`src/rtl/atpg_tester.sv`:
```
`default_nettype none
// ============================================================================
// Module   : atpg_tester
// Brief    : Exhaustive stuck-at test controller for Z = ~(A^B) | ~(C&D).
//            Applies all 16 vectors, compares Z with a golden copy and
//            records a fail map, mismatch count and first failing vector.
// Revision : 1.0 - initial release
// ============================================================================
module atpg_tester #(
    parameter int SETTLE = 2
) (
    input  logic        clk,
    input  logic        rst,
    input  logic        start,
    output logic [3:0]  vec_out,
    input  logic        z_in,
    output logic        busy,
    output logic        done,
    output logic        pass,
    output logic [4:0]  err_count,
    output logic [15:0] fail_map,
    output logic [3:0]  first_fail,
    output logic        first_fail_valid
);

    localparam logic [1:0] S_IDLE   = 2'd0;
    localparam logic [1:0] S_DRIVE  = 2'd1;
    localparam logic [1:0] S_SAMPLE = 2'd2;
    localparam logic [1:0] S_DONE   = 2'd3;

    localparam logic [3:0] c_settle   = 4'(SETTLE);
    localparam logic [3:0] c_last_idx = 4'd15;

    logic [1:0]  r_state;
    logic [1:0]  w_next_state;
    logic [3:0]  r_idx;
    logic [3:0]  r_cnt;
    logic [4:0]  r_err;
    logic [15:0] r_fail_map;
    logic [3:0]  r_first_fail;
    logic        r_ffv;
    logic        r_pass;
    logic        w_golden;
    logic        w_mismatch;

    assign w_golden   = ~(r_idx[3] ^ r_idx[2]) | ~(r_idx[1] & r_idx[0]);
    assign w_mismatch = (r_state == S_SAMPLE) && (z_in != w_golden);

    always_ff @(posedge clk) begin
        if (rst) begin
            r_state <= S_IDLE;
        end else begin
            r_state <= w_next_state;
        end
    end

    always_comb begin
        w_next_state = r_state;
        case (r_state)
            S_IDLE:   if (start) w_next_state = S_DRIVE;
            S_DRIVE:  if (r_cnt == c_settle) w_next_state = S_SAMPLE;
            S_SAMPLE: w_next_state = (r_idx == c_last_idx) ? S_DONE : S_DRIVE;
            S_DONE:   w_next_state = S_IDLE;
            default:  w_next_state = S_IDLE;
        endcase
    end

    always_ff @(posedge clk) begin
        if (rst) begin
            r_idx        <= 4'd0;
            r_cnt        <= 4'd0;
            r_err        <= 5'd0;
            r_fail_map   <= 16'd0;
            r_first_fail <= 4'd0;
            r_ffv        <= 1'b0;
            r_pass       <= 1'b0;
        end else begin
            case (r_state)
                S_IDLE: begin
                    if (start) begin
                        r_idx        <= 4'd0;
                        r_cnt        <= 4'd0;
                        r_err        <= 5'd0;
                        r_fail_map   <= 16'd0;
                        r_first_fail <= 4'd0;
                        r_ffv        <= 1'b0;
                        r_pass       <= 1'b0;
                    end
                end
                S_DRIVE: begin
                    if (r_cnt != c_settle) r_cnt <= r_cnt + 4'd1;
                end
                S_SAMPLE: begin
                    if (w_mismatch) begin
                        r_fail_map[r_idx] <= 1'b1;
                        r_err             <= r_err + 5'd1;
                        if (!r_ffv) begin
                            r_first_fail <= r_idx;
                            r_ffv        <= 1'b1;
                        end
                    end
                    // pass is registered here so it is already valid in the DONE cycle
                    if (r_idx == c_last_idx) begin
                        r_pass <= (r_err == 5'd0) && !w_mismatch;
                    end else begin
                        r_idx <= r_idx + 4'd1;
                        r_cnt <= 4'd0;
                    end
                end
                default: begin
                end
            endcase
        end
    end

    assign vec_out          = r_idx;
    assign busy             = (r_state != S_IDLE);
    assign done             = (r_state == S_DONE);
    assign pass             = r_pass;
    assign err_count        = r_err;
    assign fail_map         = r_fail_map;
    assign first_fail       = r_first_fail;
    assign first_fail_valid = r_ffv;

endmodule
`default_nettype wire
```
`config.mk`:
```
export PLATFORM = ihp-sg13g2
export DESIGN_NAME = atpg_tester
export DESIGN_NICKNAME = d
export VERILOG_FILES = /design/src/rtl/atpg_tester.sv
export SDC_FILE = /design/constraint.sdc
export NUM_CORES = 1
export LEC_CHECK = 0
export BUFFER_PORTS_ARGS = -buffer_cell sg13g2_buf_2
export CAP_MARGIN = 30
export CORE_MARGIN = 18
export CORE_UTILIZATION = 50
export DETAILED_ROUTE_END_ITERATION = 12
export GPL_TIMING_DRIVEN = 0
export PLACE_DENSITY = 0.84
export SKIP_CTS_REPAIR_TIMING = 1
export SKIP_LAST_GASP = 1
export SYNTH_ARGS = -nofsm -noshare
export SYNTH_HDL_FRONTEND = slang
export SYNTH_SLANG_ARGS = --single-unit
```
`constraint.sdc`:
```
create_clock -name clk -period 1.3 [get_ports clk]
set_clock_uncertainty 0.1 [all_clocks]
set_input_delay 0.195 -clock clk [delete_from_list [all_inputs] [get_ports clk]]
set_output_delay 0.195 -clock clk [all_outputs]
set_load 0.01 [all_outputs]
```
==> reports/qor.csv <==
stage,metric,value,unit
run_status,status,"complete, but fails checks",
run_status,violations,negative setup slack,
pwr,p_leak,167,nW
global_routing,antenna_found_initial,0,
yosys,ys_seq_area_share,50.0,%
yosys,postSynthAreaPerCell,16.5,um^2
yosys,yosysWarnings,1,
die,die_y,121,um
placed_design,place.gp.congestion,0.467,
detailed_routing,ant_nets,0,
setup_path,arrival,1.42,ns
timing,drv_slew,0,
detailed_routing,routed_wirelength,7.67,mm
setup_path,worstReg2RegEnd,err_count[2],
final_layout,drive_gt1_share,25.9,%
placed_design,detailed_place_hpwl,5.39,mm
detailed_routing,via_per_inst,5.62,
final_layout,multi_input_area,1610,um^2
timing,drv_fanout,0,
setup_path,required,1.31,ns
die,io_pins,37,
setup_path,critPathLaunchType,flop,
timing,setup_viol,27,
setup_path,ff2ff_path_depth,8,
timing,tightestPinTransition,0.270,ns
final_layout,seq_area,1820,um^2
clocking,clk_latency,0.22,ns
final_layout,area_delta_synth_final,34.2,%
final_layout,fin_util,69.3,%
global_routing,overflow,0,
clocking,cts_sinks,37,
detailed_routing,wire_per_inst,22.6,um
die,die_area,14700,um^2
timing,slew_headroom,89.2,%
clocking,cts.clk_slew.worst_paths,0.04,ns
timing,hold_viol,0,
detailed_routing,vias,1911,
yosys,synth_area,3630,um^2
clocking,htree_levels,3,
setup_path,cp-end-kind,flop,
yosys,ys_ff_latch,37,
clocking,cts_tree,built,
detailed_routing,drc_errors,0,
pwr,power_density,463,nW/um^2
timing,post-route-period-util,109,%
global_routing,first_global_vias,1799,
die,initial_core_util,51.6,%
die,core,7030,um^2
clocking,cts_buffers,9,
clocking,clk_path_buf_depth,2,
yosys,synth_ff_type,dfrbpq_1,
final_layout,fillCellCount,336,
worst_hold_path,hold_path.class,input port to flop,
setup_path,endpoint,err_count[2],
clocking,cts-root-buf,buf_4,
yosys,ys_types,33,
detailed_routing,drtIter0Drc,165,
detailed_routing,firstDrtPassIters,4,
timing,layout_setup_ws,-0.116,ns
global_routing,grt_max_degree,9,
timing,hold_ws,0.114,ns
die,taps,0,
global_routing,globalRouteTotalUtil,6.78,%
pwr,p_total,2.25,mW
worst_hold_path,min-delay-start,rst,
global_routing,grt_pass1_wl,10.9,mm
setup_path,reg2reg_slack,-0.12,ns
placed_design,portBuffers,36,
pwr,ir_drop,6.34,mV
timing,clock.fmax,706,MHz
timing,rsz0062_at_grt,true,
setup_path,worstPathMaxFanout,8,
setup_path,crit_start,vec_out[3],
die,die_w,121,um
yosys,synthCells,220,
setup_path,critical_path_class,flop to flop,
final_layout,antenna_cells,0,
final_layout,fin_nets,343,
setup_path,r2r-start,vec_out[3],
die,rows,22,
timing,fin_crit,1.42,ns
run,drv_cap,0,
## power breakdown
group          switching, mW  internal [mW]
clock                  0.264          0.260
combinational         0.0895         0.0789
sequential           0.00872           1.55
total                  0.362           1.89
## layout by cell type, fill, tap and decap left out, drive strengths merged
master,instances
buf,92
nor2,43
tiehi,37
dfrbpq,37
a21oi,27
nand2,15
inv,14
nor3,14
nand2b,10
mux2,8
o21ai,7
nor2b,6
xnor2,5
a21o,5
nand4,4
nand3b,4
or2,3
nand3,2
a221oi,2
a22oi,1
nor4,1
and2,1
and3,1
and4,1
## cells in the mapped netlist (2+ instances only)
master / instances / area [um^2]
o21ai_1: 7 / 63.5
nand4_1: 4 / 43.5
nand2b_1: 8 / 72.6
nand3b_1: 4 / 50.8
nand3_1: 2 / 18.1
or2_1: 3 / 27.2
buf_2: 3 / 27.2
a21oi_1: 25 / 227
a21o_1: 5 / 63.5
nor2b_1: 6 / 54.4
a221oi_1: 2 / 29.0
dfrbpq_1: 37 / 1810
nor3_1: 13 / 118
nand2_1: 14 / 102
a21oi_2: 2 / 29.0
nand2b_2: 2 / 29.0
buf_8: 4 / 94.3
xnor2_1: 5 / 72.6
mux2_1: 7 / 127
inv_1: 11 / 59.9
buf_4: 2 / 29.0
nor2_1: 43 / 312
## cell families after synthesis
| group | count (synthesis) | synth area share, % |
|---|---|---|
| mux | 8 | 4.05 |
| xor+xnor | 5 | 2.00 |
| compound gates | 42 | 11.7 |
| flops | 37 | 50.0 |
| buf+inv | 22 | 7.25 |
| other cells | 1 | 0.200 |
| simple gates | 105 | 24.9 |
## critical path, cell delays in order (launching register included)
cell      delay (ns)
dfrbpq_2        0.22
buf_16          0.08
xnor2_1         0.13
mux2_1          0.20
a21oi_2         0.17
buf_8           0.13
buf_16          0.07
buf_1           0.08
a21o_1          0.11
## worst min path at each step
stage / end / slack, ns / cells after the start
after detailed placement: fail_map[13] / 0.18 / 2
after global routing: pass / 0.11 / 3
final: r_cnt[3] / 0.11 / 3
after floorplan: fail_map[0] / 0.19 / 2
after global placement: fail_map[7] / 0.17 / 2
after CTS: pass / 0.10 / 3
## stage by stage
step | std cells | instance area, um^2 | setup slack [ns] | setup TNS (ns)
4_1_cts | 316 | 4450 | -0.456 | -10.28
2_1_floorplan | 256 | 3890 | 0.0695 | 0
5_1_grt | 340 | 4870 | -0.174 | -3.26
3_3_place_gp | 292 | 4210 | -0.0391 | -0.0901
6_report | 340 | 4870 | -0.116 | -1.35
3_5_place_dp | 304 | 4300 | -0.437 | -9.87
## routing by layer
metal	global-route usage (%)	wire length [um]	vias to the layer above
Metal3	9.38	2930	80
Metal2	18.9	4280	861
Metal5	0	0	-
Metal1	-	-	970
Metal4	0	459	0
## state kept, by name, indices dropped and copies added, names as in the netlist
register / cells
r_state: 2
first_fail_valid: 1
err_count: 5
pass: 1
r_cnt: 4
vec_out: 4
first_fail: 4
fail_map: 16
## cell type report
class	count	share of cell area (%)
flip-flops and latches	37	37.4
multi-input cells	160	33.0
repair buffers	74	17.0
tie cells	37	5.52
plain buffers	9	2.76
clock buffers	9	2.68
inverters	11	1.23
clock inverters	3	0.336
No activity file was read; power rests on OpenSTA's default activity.
